$ cat config.mk
export PLATFORM = ihp-sg13g2
export DESIGN_NAME = uart_periph_flat
export DESIGN_NICKNAME = d
export VERILOG_FILES = /design/src/rtl/uart_periph_if.sv /design/src/rtl/uart_periph.sv /design/src/flat_wrapper.sv
export SDC_FILE = /design/constraint.sdc
export NUM_CORES = 1
export LEC_CHECK = 0
export BUFFER_PORTS_ARGS = -buffer_cell sg13g2_buf_2
export CAP_MARGIN = 20
export CORE_UTILIZATION = 25
export DETAILED_ROUTE_END_ITERATION = 10
export SYNTH_ARGS = -nofsm -noshare
export SYNTH_HDL_FRONTEND = slang
export SYNTH_SLANG_ARGS = --single-unit
$ cat constraint.sdc
create_clock -name clk -period 2.15 [get_ports clk]
set_clock_uncertainty 0.2 [all_clocks]
set_input_delay 0.215 -clock clk [delete_from_list [all_inputs] [get_ports clk]]
set_output_delay 0.215 -clock clk [all_outputs]
set_load 0.02 [all_outputs]
$ cat src/rtl/uart_periph_if.sv
// Register channel bundle between uart_periph and ucore_main.
// Carries the one-hot read/write selects, their acks, the data buses
// and the receive interrupt.
interface uart_periph_if;
   logic [3:0] uart_rcen;
   logic       uart_rack;
   logic [7:0] uart_rdata;
   logic [3:0] uart_wcen;
   logic       uart_wack;
   logic [7:0] uart_wdata;
   logic       uart_interrupt;

   modport master (
      output uart_rcen,
      output uart_wcen,
      output uart_wdata,
      input  uart_rack,
      input  uart_rdata,
      input  uart_wack,
      input  uart_interrupt
   );

   modport slave (
      input  uart_rcen,
      input  uart_wcen,
      input  uart_wdata,
      output uart_rack,
      output uart_rdata,
      output uart_wack,
      output uart_interrupt
   );
endinterface

$ cat src/rtl/uart_periph.sv
// Byte-wide UART peripheral with a four-register one-hot read/write port.
// Registers: 0 RX (ro), 1 TX, 2 STATUS {0,0,0,0,ferr,tx_busy,ovr,rx_valid},
// 3 CTRL {0..0,rx_enable,rx_irq_en}.
//
// RX FSM
//   state    | meaning
//   RX_IDLE  | waiting for falling edge on synchronised rxd while enabled
//   RX_START | counting to mid start bit; line high there means glitch
//   RX_DATA  | sampling 8 data bits LSB first, one per bit period
//   RX_STOP  | sampling stop bit, then load/overrun/frame-error decision
//
// TX FSM
//   state    | meaning
//   TX_IDLE  | line idle high, tx_busy low
//   TX_START | driving start bit
//   TX_DATA  | driving 8 data bits LSB first from the TX register
//   TX_STOP  | driving stop bit; tx_busy drops when this period ends
module uart_periph #(
   parameter int CLKS_PER_BIT = 16
) (
   input  logic         clk,
   input  logic         areset,
   input  logic         uart_rxd,
   output logic         uart_txd,
   uart_periph_if.slave bus
);

   localparam int CW = $clog2(CLKS_PER_BIT);
   localparam logic [CW-1:0] BIT_LAST  = CW'(CLKS_PER_BIT - 1);
   localparam logic [CW-1:0] HALF_LAST = CW'(CLKS_PER_BIT / 2 - 1);
   localparam logic [CW-1:0] CNT_ONE   = CW'(1);

   typedef enum logic [1:0] {RX_IDLE, RX_START, RX_DATA, RX_STOP} rx_state_t;
   typedef enum logic [1:0] {TX_IDLE, TX_START, TX_DATA, TX_STOP} tx_state_t;

   // synchroniser and edge detect
   logic rxd_meta_q, rxd_sync_q, rxd_prev_q;
   logic rx_fall;

   // receive FSM
   rx_state_t   rx_state_q, rx_state_d;
   logic [CW-1:0] rx_cnt_q, rx_cnt_d;
   logic [2:0]  rx_bit_q, rx_bit_d;
   logic [7:0]  rx_shift_q, rx_shift_d;
   logic        rx_done_ok, rx_done_bad;

   // transmit FSM
   tx_state_t   tx_state_q, tx_state_d;
   logic [CW-1:0] tx_cnt_q, tx_cnt_d;
   logic [2:0]  tx_bit_q, tx_bit_d;
   logic        txd_q, txd_d;
   logic        tx_busy;
   logic        tx_start;

   // register file
   logic [7:0]  rx_q, rx_d;
   logic [7:0]  tx_q, tx_d;
   logic        rx_valid_q, rx_valid_d;
   logic        ovr_q, ovr_d;
   logic        ferr_q, ferr_d;
   logic [1:0]  ctrl_q, ctrl_d;
   logic [7:0]  status;

   // handshake
   logic        rack_q, rack_d;
   logic        wack_q, wack_d;
   logic [7:0]  rdata_q, rdata_d;
   logic        irq_q, irq_d;
   logic        rd_acc, wr_acc;
   logic        rd_rx;
   logic        wr_tx, wr_st, wr_ctrl;
   logic        rx_load;

   assign rx_fall = rxd_prev_q & ~rxd_sync_q;
   assign tx_busy = (tx_state_q != TX_IDLE);
   assign status  = {4'b0000, ferr_q, tx_busy, ovr_q, rx_valid_q};

   assign uart_txd           = txd_q;
   assign bus.uart_rack      = rack_q;
   assign bus.uart_wack      = wack_q;
   assign bus.uart_rdata     = rdata_q;
   assign bus.uart_interrupt = irq_q;

   // two-flop synchroniser on the asynchronous rx line, plus one history flop
   always_ff @(posedge clk or posedge areset) begin
      if (areset) begin
         rxd_meta_q <= 1'b1;
         rxd_sync_q <= 1'b1;
         rxd_prev_q <= 1'b1;
      end else begin
         rxd_meta_q <= uart_rxd;
         rxd_sync_q <= rxd_meta_q;
         rxd_prev_q <= rxd_sync_q;
      end
   end

   // receive FSM state register
   always_ff @(posedge clk or posedge areset) begin
      if (areset) begin
         rx_state_q <= RX_IDLE;
         rx_cnt_q   <= '0;
         rx_bit_q   <= '0;
         rx_shift_q <= '0;
      end else begin
         rx_state_q <= rx_state_d;
         rx_cnt_q   <= rx_cnt_d;
         rx_bit_q   <= rx_bit_d;
         rx_shift_q <= rx_shift_d;
      end
   end

   // receive FSM next state; rx_enable only gates the start of a new frame
   always_comb begin
      rx_state_d  = rx_state_q;
      rx_cnt_d    = rx_cnt_q;
      rx_bit_d    = rx_bit_q;
      rx_shift_d  = rx_shift_q;
      rx_done_ok  = 1'b0;
      rx_done_bad = 1'b0;
      case (rx_state_q)
         RX_IDLE: begin
            if (rx_fall && ctrl_q[1]) begin
               rx_state_d = RX_START;
               rx_cnt_d   = HALF_LAST;
            end
         end
         RX_START: begin
            if (rx_cnt_q == '0) begin
               if (rxd_sync_q) begin
                  rx_state_d = RX_IDLE;
               end else begin
                  rx_state_d = RX_DATA;
                  rx_cnt_d   = BIT_LAST;
                  rx_bit_d   = '0;
               end
            end else begin
               rx_cnt_d = rx_cnt_q - CNT_ONE;
            end
         end
         RX_DATA: begin
            if (rx_cnt_q == '0) begin
               rx_shift_d = {rxd_sync_q, rx_shift_q[7:1]};
               rx_cnt_d   = BIT_LAST;
               if (rx_bit_q == 3'd7) begin
                  rx_state_d = RX_STOP;
               end else begin
                  rx_bit_d = rx_bit_q + 3'd1;
               end
            end else begin
               rx_cnt_d = rx_cnt_q - CNT_ONE;
            end
         end
         RX_STOP: begin
            if (rx_cnt_q == '0) begin
               rx_state_d  = RX_IDLE;
               rx_done_ok  = rxd_sync_q;
               rx_done_bad = ~rxd_sync_q;
            end else begin
               rx_cnt_d = rx_cnt_q - CNT_ONE;
            end
         end
         default: rx_state_d = RX_IDLE;
      endcase
   end

   // transmit FSM state register; reset forces the line idle at once
   always_ff @(posedge clk or posedge areset) begin
      if (areset) begin
         tx_state_q <= TX_IDLE;
         tx_cnt_q   <= '0;
         tx_bit_q   <= '0;
         txd_q      <= 1'b1;
      end else begin
         tx_state_q <= tx_state_d;
         tx_cnt_q   <= tx_cnt_d;
         tx_bit_q   <= tx_bit_d;
         txd_q      <= txd_d;
      end
   end

   // transmit FSM next state; the line is registered so each bit lasts a full period
   always_comb begin
      tx_state_d = tx_state_q;
      tx_cnt_d   = tx_cnt_q;
      tx_bit_d   = tx_bit_q;
      txd_d      = txd_q;
      case (tx_state_q)
         TX_IDLE: begin
            txd_d = 1'b1;
            if (tx_start) begin
               tx_state_d = TX_START;
               tx_cnt_d   = BIT_LAST;
               txd_d      = 1'b0;
            end
         end
         TX_START: begin
            if (tx_cnt_q == '0) begin
               tx_state_d = TX_DATA;
               tx_cnt_d   = BIT_LAST;
               tx_bit_d   = '0;
               txd_d      = tx_q[0];
            end else begin
               tx_cnt_d = tx_cnt_q - CNT_ONE;
            end
         end
         TX_DATA: begin
            if (tx_cnt_q == '0) begin
               tx_cnt_d = BIT_LAST;
               if (tx_bit_q == 3'd7) begin
                  tx_state_d = TX_STOP;
                  txd_d      = 1'b1;
               end else begin
                  tx_bit_d = tx_bit_q + 3'd1;
                  txd_d    = tx_q[tx_bit_q + 3'd1];
               end
            end else begin
               tx_cnt_d = tx_cnt_q - CNT_ONE;
            end
         end
         TX_STOP: begin
            if (tx_cnt_q == '0) begin
               tx_state_d = TX_IDLE;
            end else begin
               tx_cnt_d = tx_cnt_q - CNT_ONE;
            end
         end
         default: tx_state_d = TX_IDLE;
      endcase
   end

   // read channel: accept when no ack is pending, lowest select bit wins
   always_comb begin
      rd_acc  = (bus.uart_rcen != 4'b0000) && !rack_q;
      rack_d  = rd_acc;
      rdata_d = rdata_q;
      rd_rx   = 1'b0;
      if (rd_acc) begin
         if (bus.uart_rcen[0]) begin
            rdata_d = rx_q;
            rd_rx   = 1'b1;
         end else if (bus.uart_rcen[1]) begin
            rdata_d = tx_q;
         end else if (bus.uart_rcen[2]) begin
            rdata_d = status;
         end else begin
            rdata_d = {6'b000000, ctrl_q};
         end
      end
   end

   // write channel decode; an RX write is acked but selects nothing
   always_comb begin
      wr_acc  = (bus.uart_wcen != 4'b0000) && !wack_q;
      wack_d  = wr_acc;
      wr_tx   = 1'b0;
      wr_st   = 1'b0;
      wr_ctrl = 1'b0;
      if (wr_acc && !bus.uart_wcen[0]) begin
         if (bus.uart_wcen[1]) begin
            wr_tx = 1'b1;
         end else if (bus.uart_wcen[2]) begin
            wr_st = 1'b1;
         end else begin
            wr_ctrl = 1'b1;
         end
      end
      tx_start = wr_tx && !tx_busy;
   end

   // register updates; a same-cycle RX read frees the slot for the new byte,
   // and hardware sets beat write-1-to-clear
   always_comb begin
      rx_load    = rx_done_ok && (!rx_valid_q || rd_rx);
      rx_d       = rx_load ? rx_shift_q : rx_q;
      tx_d       = tx_start ? bus.uart_wdata : tx_q;
      ctrl_d     = wr_ctrl ? bus.uart_wdata[1:0] : ctrl_q;
      rx_valid_d = rx_valid_q;
      if (rx_load) begin
         rx_valid_d = 1'b1;
      end else if (rd_rx) begin
         rx_valid_d = 1'b0;
      end
      ovr_d  = (ovr_q & ~(wr_st & bus.uart_wdata[1]))
             | (rx_done_ok & rx_valid_q & ~rd_rx);
      ferr_d = (ferr_q & ~(wr_st & bus.uart_wdata[3])) | rx_done_bad;
      irq_d  = rx_load & ctrl_q[0];
   end

   // register file, acks, read data and interrupt flops
   always_ff @(posedge clk or posedge areset) begin
      if (areset) begin
         rx_q       <= 8'h00;
         tx_q       <= 8'h00;
         rx_valid_q <= 1'b0;
         ovr_q      <= 1'b0;
         ferr_q     <= 1'b0;
         ctrl_q     <= 2'b11;
         rack_q     <= 1'b0;
         wack_q     <= 1'b0;
         rdata_q    <= 8'h00;
         irq_q      <= 1'b0;
      end else begin
         rx_q       <= rx_d;
         tx_q       <= tx_d;
         rx_valid_q <= rx_valid_d;
         ovr_q      <= ovr_d;
         ferr_q     <= ferr_d;
         ctrl_q     <= ctrl_d;
         rack_q     <= rack_d;
         wack_q     <= wack_d;
         rdata_q    <= rdata_d;
         irq_q      <= irq_d;
      end
   end

endmodule
$ cat src/flat_wrapper.sv
// flat-port wrapper written by rule: the top's interface ports become plain ports
module uart_periph_flat 
#(
   parameter int CLKS_PER_BIT = 16
)
  (clk, areset, uart_rxd, uart_txd, bus_uart_rcen, bus_uart_wcen, bus_uart_wdata, bus_uart_rack, bus_uart_rdata, bus_uart_wack, bus_uart_interrupt);
  uart_periph_if bus_i ();
  input  logic clk;
  input  logic areset;
  input  logic uart_rxd;
  output logic uart_txd;
  input wire logic [$bits(bus_i.uart_rcen)-1:0] bus_uart_rcen;
  input wire logic [$bits(bus_i.uart_wcen)-1:0] bus_uart_wcen;
  input wire logic [$bits(bus_i.uart_wdata)-1:0] bus_uart_wdata;
  output wire logic [$bits(bus_i.uart_rack)-1:0] bus_uart_rack;
  output wire logic [$bits(bus_i.uart_rdata)-1:0] bus_uart_rdata;
  output wire logic [$bits(bus_i.uart_wack)-1:0] bus_uart_wack;
  output wire logic [$bits(bus_i.uart_interrupt)-1:0] bus_uart_interrupt;
  assign bus_i.uart_rcen = bus_uart_rcen;
  assign bus_i.uart_wcen = bus_uart_wcen;
  assign bus_i.uart_wdata = bus_uart_wdata;
  assign bus_uart_rack = bus_i.uart_rack;
  assign bus_uart_rdata = bus_i.uart_rdata;
  assign bus_uart_wack = bus_i.uart_wack;
  assign bus_uart_interrupt = bus_i.uart_interrupt;
  uart_periph #(.CLKS_PER_BIT(CLKS_PER_BIT)) u_core (.clk(clk), .areset(areset), .uart_rxd(uart_rxd), .uart_txd(uart_txd), .bus(bus_i));
endmodule
# Word-level counts from Yosys, hierarchy flattened
# Cells that the tools add are included.
# op_classes
addsub	4
n_lt_le_gt_ge	1
n_eq_ne	24
n_mux	58
n_bitwise	14
n_reduce_logical	32
# ops
cell	count
4-bit two-way mux	9
2-bit two-way mux	11
1-bit two-way mux	21
3-bit two-way mux	7
2-bit by 1-bit inequality test with 1-bit output, second input constant	10
8-bit two-way mux	2
2-bit case mux with 4 select lines	2
4-bit case mux with 4 select lines	1
5-bit AND reduction	3
3-bit case mux with 2 select lines	2
4-bit case mux with 3 select lines	1
2-bit inequality test, second input constant	5
1-bit bitwise AND	8
2-bit == test, second input constant	4
4-bit zero test	2
2-bit nonzero test	4
4-bit nonzero test	2
4-bit by 1-bit subtractor with 4-bit output, second input constant	2
3-bit by 1-bit adder with 3-bit output, second input constant	2
3-bit == test, second input constant	2
1-bit logical AND	6
3-bit AND reduction	2
1-bit zero test	5
2-bit by 1-bit == test with 1-bit output, second input constant	2
12 further kinds	18
# word_totals
register_bits	62
input_bits	19
out_inout_bits	12
word_cells	154

# Depth between registers and ports, before layout
# Gate-level depths: netlist (run 1).
# logic_depth
word_depth	8
depth_mapped	6
ltp_nobuf	5

# Worst setup path before layout (run 1)
# OpenSTA, ideal clock, no wires.
# synth_path
path_type	register to register
startpoint	register u_core.rx_cnt_q[0]
endpoint	register u_core.rx_q[1]
setup_time_ns	0.122
t_arrival_ns	0.950
required_ns	1.828
setup_slack_ns	0.878
stages_incl_launch_ff	6
n_path_buf	1
synth_period_minus_slack_ns	1.272
cell_sequence	dfrbpq_1 > nor4_2 > nand4_1 > nor2b_2 > buf_8 > mux2_1
# synth_between
elab_chain_len	4
# synth_lines
item	line	source
start, declared	uart_periph.sv:42	logic [CW-1:0] rx_cnt_q, rx_cnt_d;
start signal, assigned	uart_periph.sv:106	rx_cnt_q <= rx_cnt_d;
4-bit zero test	uart_periph.sv:154	if (rx_cnt_q == '0) begin
1-bit two-way mux	uart_periph.sv:154	
1-bit two-way mux	uart_periph.sv:120	case (rx_state_q)
1-bit logical AND	uart_periph.sv:273	rx_load = rx_done_ok && (!rx_valid_q || rd_rx);
end signal, assigned	uart_periph.sv:303	rx_q <= rx_d;
end, declared	uart_periph.sv:56	logic [7:0] rx_q, rx_d;
# No other way between the ends.
# A chain may end at the register's enable or synchronous reset.

# Final worst setup path (run 1)
# layout_path
startpoint	register u_core.rx_cnt_q[0]
endpoint	register u_core.rx_q[7]
# The elaborated chain is that of the path after synthesis.

==> impl_metrics.csv, run 1 <==
group,metric,value,unit
yosys,synth_area_leader_cell,"dfrbpq_1",
yosys,yosys_warnings,1,
clock_network,insertion_delay,0.29,ns
clock_network,cts_resized,0,
sta,tightest_slew,0.321,ns
routing,wl_per_cell,25.7,um
routing,drt-total-wl,8900,um
power_and_ir_drop,p_clk_share,35.4,%
setup_path,crit-reg2reg-launch,"u_core.rx_cnt_q[0]$_DFFE_PP0P_",
outcome,status,"complete, but fails checks",
routing,ant_nets,0,
place,placed_cells,315,
die,dieArea,32400,sq um
setup_path,r2r_cells,5,
outcome,violations,"fanout limit",
setup_path,max_stage_delay,0.25,ns
cells_and_area,drive_gt1_share,15.3,%
setup_path,path_class,"flip-flop to flip-flop",
setup_path,slowest_stage,"nand4_1",
power_and_ir_drop,powerDensity,658,nW/um^2
clock_network,cts_made_buffers,17,
place,dpl_cell_area,5550,sq um
die,die_h,180,um
power_and_ir_drop,p_leak,900,nW
routing,drt_first_pass_iters,4,
routing,vias,2190,
yosys,yosysMostFrequentCell,"dfrbpq_1",
sta,setup_viol,0,
power_and_ir_drop,seqPwrFrac,49.7,%
die,tap_cells,0,
yosys,avgSynthCellArea,19.0,sq um
power_and_ir_drop,combPwrFrac,14.9,%
power_and_ir_drop,switching_share,21.3,%
routing,post_drt_via_cell_ratio,6.33,
setup_path,r2r-end,"u_core.rx_q[7]$_DFFE_PP0P_",
setup_path,critPathCaptureType,"flip-flop",
die,rows,37,
sta,fin_crit,1.53,ns
global_routing,grt_pass1_wl,13900,um
hold_path,hold_path_class,"primary input to async pin",
cells_and_area,design_area,6500,sq um
die,core,20200,sq um
die,io_pins,31,
sta,fmax,0.655,GHz
place,place_hpwl,6910,um
clock_network,clock_sinks,62,
power_and_ir_drop,p_sw,912,uW
global_routing,grt_pass1_vias,2195,
sta,rsz0062_at_grt,"false",
power_and_ir_drop,irDropWorstVdd,0.00606,V
yosys,syn-cell-area,5250,sq um
yosys,synth_fp_nets,295,
setup_path,ff2ff_setup_slack,0.62,ns
yosys,yosys-top-cells-area,"dfrbpq_1, mux2_1, o21ai_1",
setup_path,path_cells,"nor4_2 > nand4_1 > nor2b_2 > buf_1 > mux2_1",
global_routing,grtUsageTotal,3.96,%
setup_path,crit_arrival,1.50,ns
die,die_x,180,um
sta,min_period_over_period,71.0,%
power_and_ir_drop,power,4.28,mW
yosys,synthTopCellsByCount,"dfrbpq_1, mux2_1, o21ai_1",
yosys,yosysSeqAreaShare,57.8,%
sta,whs,0.00645,ns
global_routing,grt_max_degree,17,
clock_network,clockBufferDepth,2,
setup_path,worst_ep_required_time,2.12,ns
power_and_ir_drop,intPower,3.36,mW
place,portBuffers,30,
sta,finalMaxSlewViolations,0,
global_routing,grt_overflow,0,
sta,hold_viol,0,
yosys,ys_ff_latch,62,
yosys,syn_inst,276,
clock_network,cts-root-buf,"buf_8",
cells_and_area,syn2layout_area_growth,23.8,%
die,start_util,26.0,%
cells_and_area,stdcell_count,346,
clock_network,path_clk_slew,0.03,ns
routing,drcViolationCount,0,
setup_path,start_kind,"flip-flop",
sta,slew_headroom,87.2,%
flow_run,cap_viol_max_count,0,
cells_and_area,diodes,0,
yosys,synth-main-ff-cell,"dfrbpq_1",
place,gp_congestion,0.457,
global_routing,antenna_found_initial,0,
yosys,yosysTopAreaCellShare,57.8,%
clock_network,tritoncts,"built",
setup_path,crit_fanout,8,
clock_network,cts_setup_buffers,0,
sta,drv_fanout,1,
clock_network,h-tree-depth,4,
cells_and_area,final_nets,365,
yosys,ys_types,31,
routing,drtIter0Drc,95,
sta,finalSetupTns,0,ns
-- cells by family (layout without fill, tap and decap cells) --
logic type	count (synthesis)	after routing	share of synthesized area (%)
AO/OA/AOI/OAI	62	62	11.6
XOR/XNOR	3	3	0.829
buffers and inverters	31	101	4.42
multiplexers	31	31	10.7
flip-flops	62	62	57.8
AND/OR/NAND/NOR	87	87	14.6
-- state kept, by name (all words and copies together) (netlist names), 2 cells and up --
signal,cells
u_core.rx_bit_q,3
u_core.ctrl_q,2
u_core.tx_q,8
u_core.tx_state_q,2
u_core.tx_cnt_q,4
u_core.rx_q,8
u_core.tx_bit_q,3
u_core.bus.uart_rdata,8
u_core.rx_cnt_q,4
u_core.rx_state_q,2
u_core.rx_shift_q,8
-- placed cells by master, fill, tap and decap left out, drive strengths merged --
master / n
a21o: 2
a22oi: 12
xor2: 2
o21ai: 30
dfrbpq: 62
or2: 3
nor2: 18
and3: 1
xnor2: 1
dlygate4sd3: 12
inv: 22
or3: 1
buf: 67
and2: 1
nor2b: 6
nand4: 3
nor3: 9
nor4: 7
nand2b: 3
a221oi: 3
or4: 1
nand3: 6
nand2: 28
a21oi: 15
mux2: 31
-- final cells by class --
type / instances / area [sq um]
clock buffers: 17 / 749
clock inverters: 2 / 10.9
fillers: 1307 / 13700
inverters: 20 / 109
multi-input cells: 183 / 1980
flip-flops and latches: 62 / 3040
repair buffers: 62 / 615
-- layer usage --
metal	up-vias	global-route usage [%]	wire length (um)
Metal5	-	0	0
Metal4	0	0	166
Metal3	48	6.74	4190
Metal2	983	9.35	4550
Metal1	1159	-	-
-- how the worst max path moves through the flow --
stage,from,endpoint,slack (ns),depth (start not counted)
final,u_core.rx_cnt_q[0]$_DFFE_PP0P_,u_core.rx_q[7]$_DFFE_PP0P_,0.62,5
after floorplan,areset,u_core.bus.uart_interrupt$_DFF_PP0_,0.44,1
after CTS,u_core.rx_cnt_q[0]$_DFFE_PP0P_,u_core.rx_q[7]$_DFFE_PP0P_,0.61,5
after global placement,u_core.rx_cnt_q[0]$_DFFE_PP0P_,u_core.rx_q[1]$_DFFE_PP0P_,0.67,5
after global routing,u_core.rx_cnt_q[1]$_DFFE_PP0P_,u_core.rx_q[7]$_DFFE_PP0P_,0.54,5
after detailed placement,u_core.rx_cnt_q[0]$_DFFE_PP0P_,u_core.rx_q[1]$_DFFE_PP0P_,0.62,5
-- what timing repair did --
item | 4_1_cts | 5_1_grt
hold buffers | 12 | 0
hold endpoints to repair | 15 | 0
endpoints found under the setup margin | 0 | 0
-- per-stage QoR --
stage	util (%)	worst slack (ns)
detailed placement	27.4	0.624
finish	32.2	0.622
global placement	27.4	0.666
floorplan	-	0.440
global route	32.2	0.537
CTS	32.2	0.609
-- worst max-delay path: cells and delay by family, from the launching register on --
kind	cells	cell delay, ns
simple gates	3	0.57
buf+inv	1	0.22
mux	1	0.20
flops	1	0.21
-- power groups by stage --
stage                     logic (mW)  clock network (mW)  registers [mW]
after global routing           0.711                1.59            2.15
after global placement         0.606                   0            2.13
after detailed placement       0.621                   0            2.14
after CTS                      0.642                1.54            2.12
final                          0.638                1.51            2.12
after floorplan                0.470                   0            2.10
No activity file was read; power rests on OpenSTA's default activity.
==> run 2, diff against run 1 <==
==> constraint.sdc (replaced) <==
create_clock -name clk -period 1.4 [get_ports clk]
set_clock_uncertainty 0.2 [all_clocks]
set_input_delay 0.14 -clock clk [delete_from_list [all_inputs] [get_ports clk]]
set_output_delay 0.14 -clock clk [all_outputs]
set_load 0.02 [all_outputs]
==> run 2 against run 1 <==
  * The flow still finishes with violations (fanout limit)
  * Total power is 55% higher
  * Non-clock buffer count up 15
  * Flip-flop and latch count unchanged
  * Core utilization grew 1.1 points
  * Largest power group unchanged
  * Largest cell class unchanged
  * First-iteration DRC count rose by 21%
  * Combinational power grew 65%
  * Critical path type is now primary input to flip-flop
  * Worst hold slack better by 0.0058 ns
==> impl_metrics.csv, run 2 (synthesis results as in run 1) <==
group,metric,value,unit
setup_path,crit-reg2reg-launch,"u_core.tx_cnt_q[0]$_DFFE_PP0P_",
setup_path,path_cells,"dlygate4sd3_1 > buf_2 > inv_1 > a21oi_1 > nand2_2 > o21ai_1 > dlygate4sd3_1",
power_and_ir_drop,irDropWorstVdd,0.0103,V
sta,tightest_slew,0.246,ns
clock_network,h-tree-depth,4,
clock_network,cts-root-buf,"buf_8",
routing,drt_first_pass_iters,4,
cells_and_area,final_nets,380,
routing,post_drt_via_cell_ratio,6.21,
setup_path,critPathBufInv,4,
setup_path,start_kind,"primary input",
global_routing,grt_pass1_vias,2331,
die,start_util,26.0,%
place,gp_congestion,0.456,
hold_path,hold_path_class,"primary input to async pin",
global_routing,grt_pass1_wl,14600,um
setup_path,crit_fanout,4,
clock_network,clockBufferDepth,2,
cells_and_area,drive_gt1_share,16.9,%
die,core,20200,sq um
power_and_ir_drop,powerDensity,987,nW/um^2
die,io_pins,31,
clock_network,clock_sinks,62,
sta,hold_viol,0,
die,die_x,180,um
setup_path,ff2ff_setup_slack,0.11,ns
die,die_h,180,um
die,tap_cells,0,
outcome,status,"complete, but fails checks",
place,post-place-ws,0.117,ns
sta,drv_fanout,1,
cells_and_area,final_common_cell,"dfrbpq_1",
sta,finalMaxSlewViolations,0,
sta,setup_viol,0,
clock_network,cts_setup_buffers,0,
flow_run,cap_viol_max_count,0,
sta,fmax,0.744,GHz
clock_network,tritoncts,"built",
routing,vias,2242,
cells_and_area,final_cell_mix,"dfrbpq_1, buf_2, mux2_1",
sta,fin_crit,1.34,ns
power_and_ir_drop,p_leak,889,nW
sta,min_period_over_period,96.0,%
sta,setup_ws,0.0554,ns
cells_and_area,diodes,0,
setup_path,critPathCaptureType,"flip-flop",
global_routing,grtUsageTotal,4.08,%
routing,ant_nets,0,
global_routing,grt_overflow,0,
cells_and_area,design_area,6730,sq um
sta,slew_headroom,90.2,%
sta,finalSetupTns,0,ns
clock_network,path_clk_slew,0.03,ns
setup_path,cp_common_cell,"dlygate4sd3_1",
setup_path,max_stage_delay,0.39,ns
routing,drtIter0Drc,115,
global_routing,grt_max_degree,17,
setup_path,r2r_cells,6,
cells_and_area,syn2layout_area_growth,28.2,%
place,place_hpwl,6980,um
global_routing,antenna_found_initial,0,
sta,rsz0062_at_grt,"false",
routing,drcViolationCount,0,
routing,wl_per_cell,25.8,um
die,rows,37,
place,portBuffers,30,
setup_path,slowest_stage,"dlygate4sd3_1",
place,dpl_cell_area,5610,sq um
outcome,violations,"fanout limit",
routing,drt-total-wl,9300,um
clock_network,insertion_delay,0.29,ns
setup_path,path_class,"primary input to flip-flop",
clock_network,cts_made_buffers,17,
setup_path,cp_top_family,"buffers and inverters",
setup_path,r2r-end,"u_core.uart_txd$_DFFE_PP1P_",
setup_path,crit_arrival,1.32,ns
setup_path,worst_ep_required_time,1.37,ns
die,dieArea,32400,sq um
## run 2: cell count changes in the layout (fill, tap and decap cells not counted), sizes merged
cell,delta
buf,+6
dlygate4sd3,+9
## run 2: cell type report
cell class / instances / area [sq um]
Timing Repair Buffer: 77 / 824
Clock inverter: 2 / 10.9
Inverter: 20 / 111
Clock buffer: 17 / 749
Fill cell: 1286 / 13500
Sequential cell: 62 / 3040
Multi-Input combinational cell: 183 / 2000
## run 2: metal layers
| layer | GRT usage, % | vias to the layer above | routed length (um) |
|---|---|---|---|
| Metal1 | - | 1185 | - |
| Metal2 | 9.93 | 1025 | 4910 |
| Metal3 | 6.70 | 32 | 4260 |
| Metal4 | 0 | 0 | 122 |
| Metal5 | 0 | - | 0 |
## run 2: what timing repair did
| item | in CTS | in global routing |
|---|---|---|
| hold buffers | 21 | 0 |
| setup endpoints to repair | 0 | 10 |
| gates resized for setup | 0 | 3 |
| endpoints found under the hold margin | 22 | 0 |
## run 2: tightest hold or removal path, stage by stage
cell	delay, ns
buf_2	0.06
inv_2	0.08
buf_1	0.11
## run 2: metrics by stage
step                hold WS [ns]  utilization, %  power, mW  instances
detailed placement       -0.0131            27.8       4.26        321
global placement         -0.0134            27.8       4.22        321
global route              0.0303            33.3       6.91        361
finish                    0.0122            33.3       6.65        361
CTS                       0.0139            33.2       6.68        361
floorplan                -0.0164               -       3.94        276
## run 2: worst max-delay path by stage
stage                                      to  depth (start not counted)                            from
4_1_cts        u_core.tx_cnt_q[2]$_DFFE_PP0P_                          8                bus_uart_wcen[1]
6_report         u_core.ctrl_q[0]$_DFFE_PP1P_                          7                bus_uart_wcen[3]
3_3_place_gp      u_core.uart_txd$_DFFE_PP1P_                          6  u_core.tx_cnt_q[0]$_DFFE_PP0P_
3_5_place_dp       u_core.rx_q[1]$_DFFE_PP0P_                          5  u_core.rx_cnt_q[0]$_DFFE_PP0P_
5_1_grt            u_core.rx_q[1]$_DFFE_PP0P_                          7                bus_uart_rcen[0]
2_1_floorplan      u_core.rx_q[1]$_DFFE_PP0P_                          5  u_core.rx_cnt_q[0]$_DFFE_PP0P_
## run 2: power by group
part | switching (mW) | internal (mW) | total [mW]
Combinational | 0.539 | 0.507 | 1.05
Sequential | 0.263 | 3.00 | 3.26
Clock | 0.630 | 1.71 | 2.34
==> run 3, diff against run 2 <==
--- a/config.mk
+++ b/config.mk
@@ -7,6 +7,7 @@
 export LEC_CHECK = 0
 export BUFFER_PORTS_ARGS = -buffer_cell sg13g2_buf_2
 export CAP_MARGIN = 20
+export CORE_MARGIN = 20
 export CORE_UTILIZATION = 25
 export DETAILED_ROUTE_END_ITERATION = 10
 export SYNTH_ARGS = -nofsm -noshare
==> run 3 against run 2 <==
  * Critical endpoint is now u_core.ctrl_q[1]$_DFFE_PP1P_
  * Worst hold slack gained 0.025 ns
  * Flip-flop and latch count did not move
  * Register-to-register slack hardly changed
  * Combinational power about the same
  * Clock-buffer cell count is the same
  * Sequential power about the same
  * The run still ends with fanout limit unresolved
==> impl_metrics.csv, run 3 (synthesis results as in run 1) <==
group,metric,value,unit
hold_path,hold_path_class,"primary input to flip-flop",
setup_path,slowest_stage,"dlygate4sd3_1",
cells_and_area,diodes,0,
die,core,20200,sq um
global_routing,grt_pass1_vias,2356,
setup_path,crit_arrival,1.31,ns
outcome,status,"complete, but fails checks",
setup_path,worst_ep_required_time,1.37,ns
power_and_ir_drop,irDropWorstVdd,0.00691,V
die,io_pins,31,
die,start_util,26.0,%
cells_and_area,drive_gt1_share,16.4,%
clock_network,cts_made_buffers,17,
sta,slew_headroom,89.1,%
place,placed_cells,326,
die,die_h,185,um
cells_and_area,regArea,3040,sq um
clock_network,cts-root-buf,"buf_8",
die,dieArea,34200,sq um
place,post-place-ws,0.105,ns
sta,rsz0062_at_grt,"false",
setup_path,path_class,"primary input to flip-flop",
sta,fmax,0.748,GHz
cells_and_area,design_area,6740,sq um
global_routing,grtUsageTotal,3.77,%
clock_network,tritoncts,"built",
routing,post_drt_via_cell_ratio,6.19,
sta,finalMaxSlewViolations,0,
routing,drt-total-wl,9080,um
outcome,violations,"fanout limit",
die,rows,37,
place,dpl_cell_area,5640,sq um
setup_path,critPathCaptureType,"flip-flop",
sta,whs,0.0373,ns
clock_network,cts_setup_buffers,0,
global_routing,grt_max_degree,17,
place,portBuffers,30,
routing,drcViolationCount,0,
routing,vias,2259,
cells_and_area,final_cell_mix,"dfrbpq_1, buf_2, mux2_1",
global_routing,antenna_found_initial,0,
global_routing,grt_pass1_wl,14500,um
setup_path,crit_fanout,4,
sta,finalSetupTns,0,ns
cells_and_area,n_fill_cell,1293,
clock_network,clock_sinks,62,
sta,setup_viol,0,
cells_and_area,stdcell_count,365,
cells_and_area,syn2layout_area_growth,28.4,%
routing,wl_per_cell,24.9,um
setup_path,path_cells,"dlygate4sd3_1 > buf_2 > inv_1 > a21oi_1 > nand2_1 > nand2_1 > o21ai_1 > dlygate4sd3_1",
die,tap_cells,0,
sta,drv_fanout,1,
flow_run,cap_viol_max_count,0,
sta,fin_crit,1.34,ns
routing,drt_first_pass_iters,4,
setup_path,max_stage_delay,0.37,ns
sta,hold_viol,0,
setup_path,start_kind,"primary input",
power_and_ir_drop,powerDensity,985,nW/um^2
place,place_hpwl,6980,um
clock_network,h-tree-depth,4,
global_routing,grt_overflow,0,
place,gp_congestion,0.476,
sta,min_period_over_period,95.5,%
power_and_ir_drop,p_leak,891,nW
routing,ant_nets,0,
cells_and_area,final_nets,384,
cells_and_area,multi_input_area,2000,sq um
routing,drtIter0Drc,93,
sta,tightest_slew,0.272,ns
die,die_x,185,um
clock_network,clockBufferDepth,2,
clock_network,path_clk_slew,0.03,ns
clock_network,insertion_delay,0.29,ns
sta,setup_ws,0.0626,ns
cells_and_area,final_common_cell,"dfrbpq_1",
run 3: cell types whose count changed in the layout (fill, tap and decap cells not counted), sizes merged:
cell / previous run / this run
buf: 73 / 78
dlygate4sd3: 21 / 20
run 3: worst max-delay path: cells and delay by family:
family                 cells  cell delay (ns)
buffers and inverters      4             0.82
and+or+nand+nor            2             0.21
AOI/OAI and AO/OA          2             0.13
run 3: final cells by class:
| class | instances | area share, % |
|---|---|---|
| Sequential cell | 62 | 45.0 |
| Inverter | 20 | 1.64 |
| Clock buffer | 17 | 11.1 |
| Clock inverter | 2 | 0.161 |
| Multi-Input combinational cell | 183 | 29.6 |
| Timing Repair Buffer | 81 | 12.4 |
run 3: timing repair:
| item | 4_1_cts | 5_1_grt |
|---|---|---|
| resized for setup | 0 | 2 |
| setup endpoints to repair | 0 | 7 |
| hold buffers | 20 | 0 |
| endpoints found under the hold margin | 25 | 0 |
run 3: metal layers:
metal	wire length [um]	track usage, %	vias to the layer above
Metal1	-	-	1195
Metal2	4640	8.81	1029
Metal3	4320	6.51	35
Metal4	118	0	0
Metal5	0	0	-
run 3: final timing paths:
check / slack [ns] / cells after the start / from / to
max in group asynchronous: 0.27 / 5 / areset / u_core.tx_cnt_q[0]$_DFFE_PP0P_
max reg2reg: 0.10 / 6 / u_core.tx_cnt_q[0]$_DFFE_PP0P_ / u_core.uart_txd$_DFFE_PP1P_
min: 0.04 / 5 / bus_uart_rcen[3] / u_core.bus.uart_rdata[5]$_DFFE_PP0P_
min in group asynchronous: 0.29 / 3 / areset / u_core.rx_bit_q[0]$_DFFE_PP0P_
max: 0.06 / 8 / bus_uart_wcen[3] / u_core.ctrl_q[1]$_DFFE_PP1P_
min reg2reg: 0.07 / 0 / u_core.rxd_sync_q$_DFF_PP1_ / u_core.rxd_prev_q$_DFF_PP1_
run 3: power by group:
part | total, mW | switching (mW) | internal, mW
Clock | 2.33 | 0.619 | 1.71
Combinational | 1.06 | 0.555 | 0.508
Sequential | 3.25 | 0.253 | 3.00
Total | 6.64 | 1.43 | 5.21
run 3: through the flow:
step                total power, mW  util (%)
floorplan                      3.94         -
global placement               4.23      27.9
detailed placement             4.26      27.9
CTS                            6.68      33.3
global route                   6.91      33.4
finish                         6.64      33.4
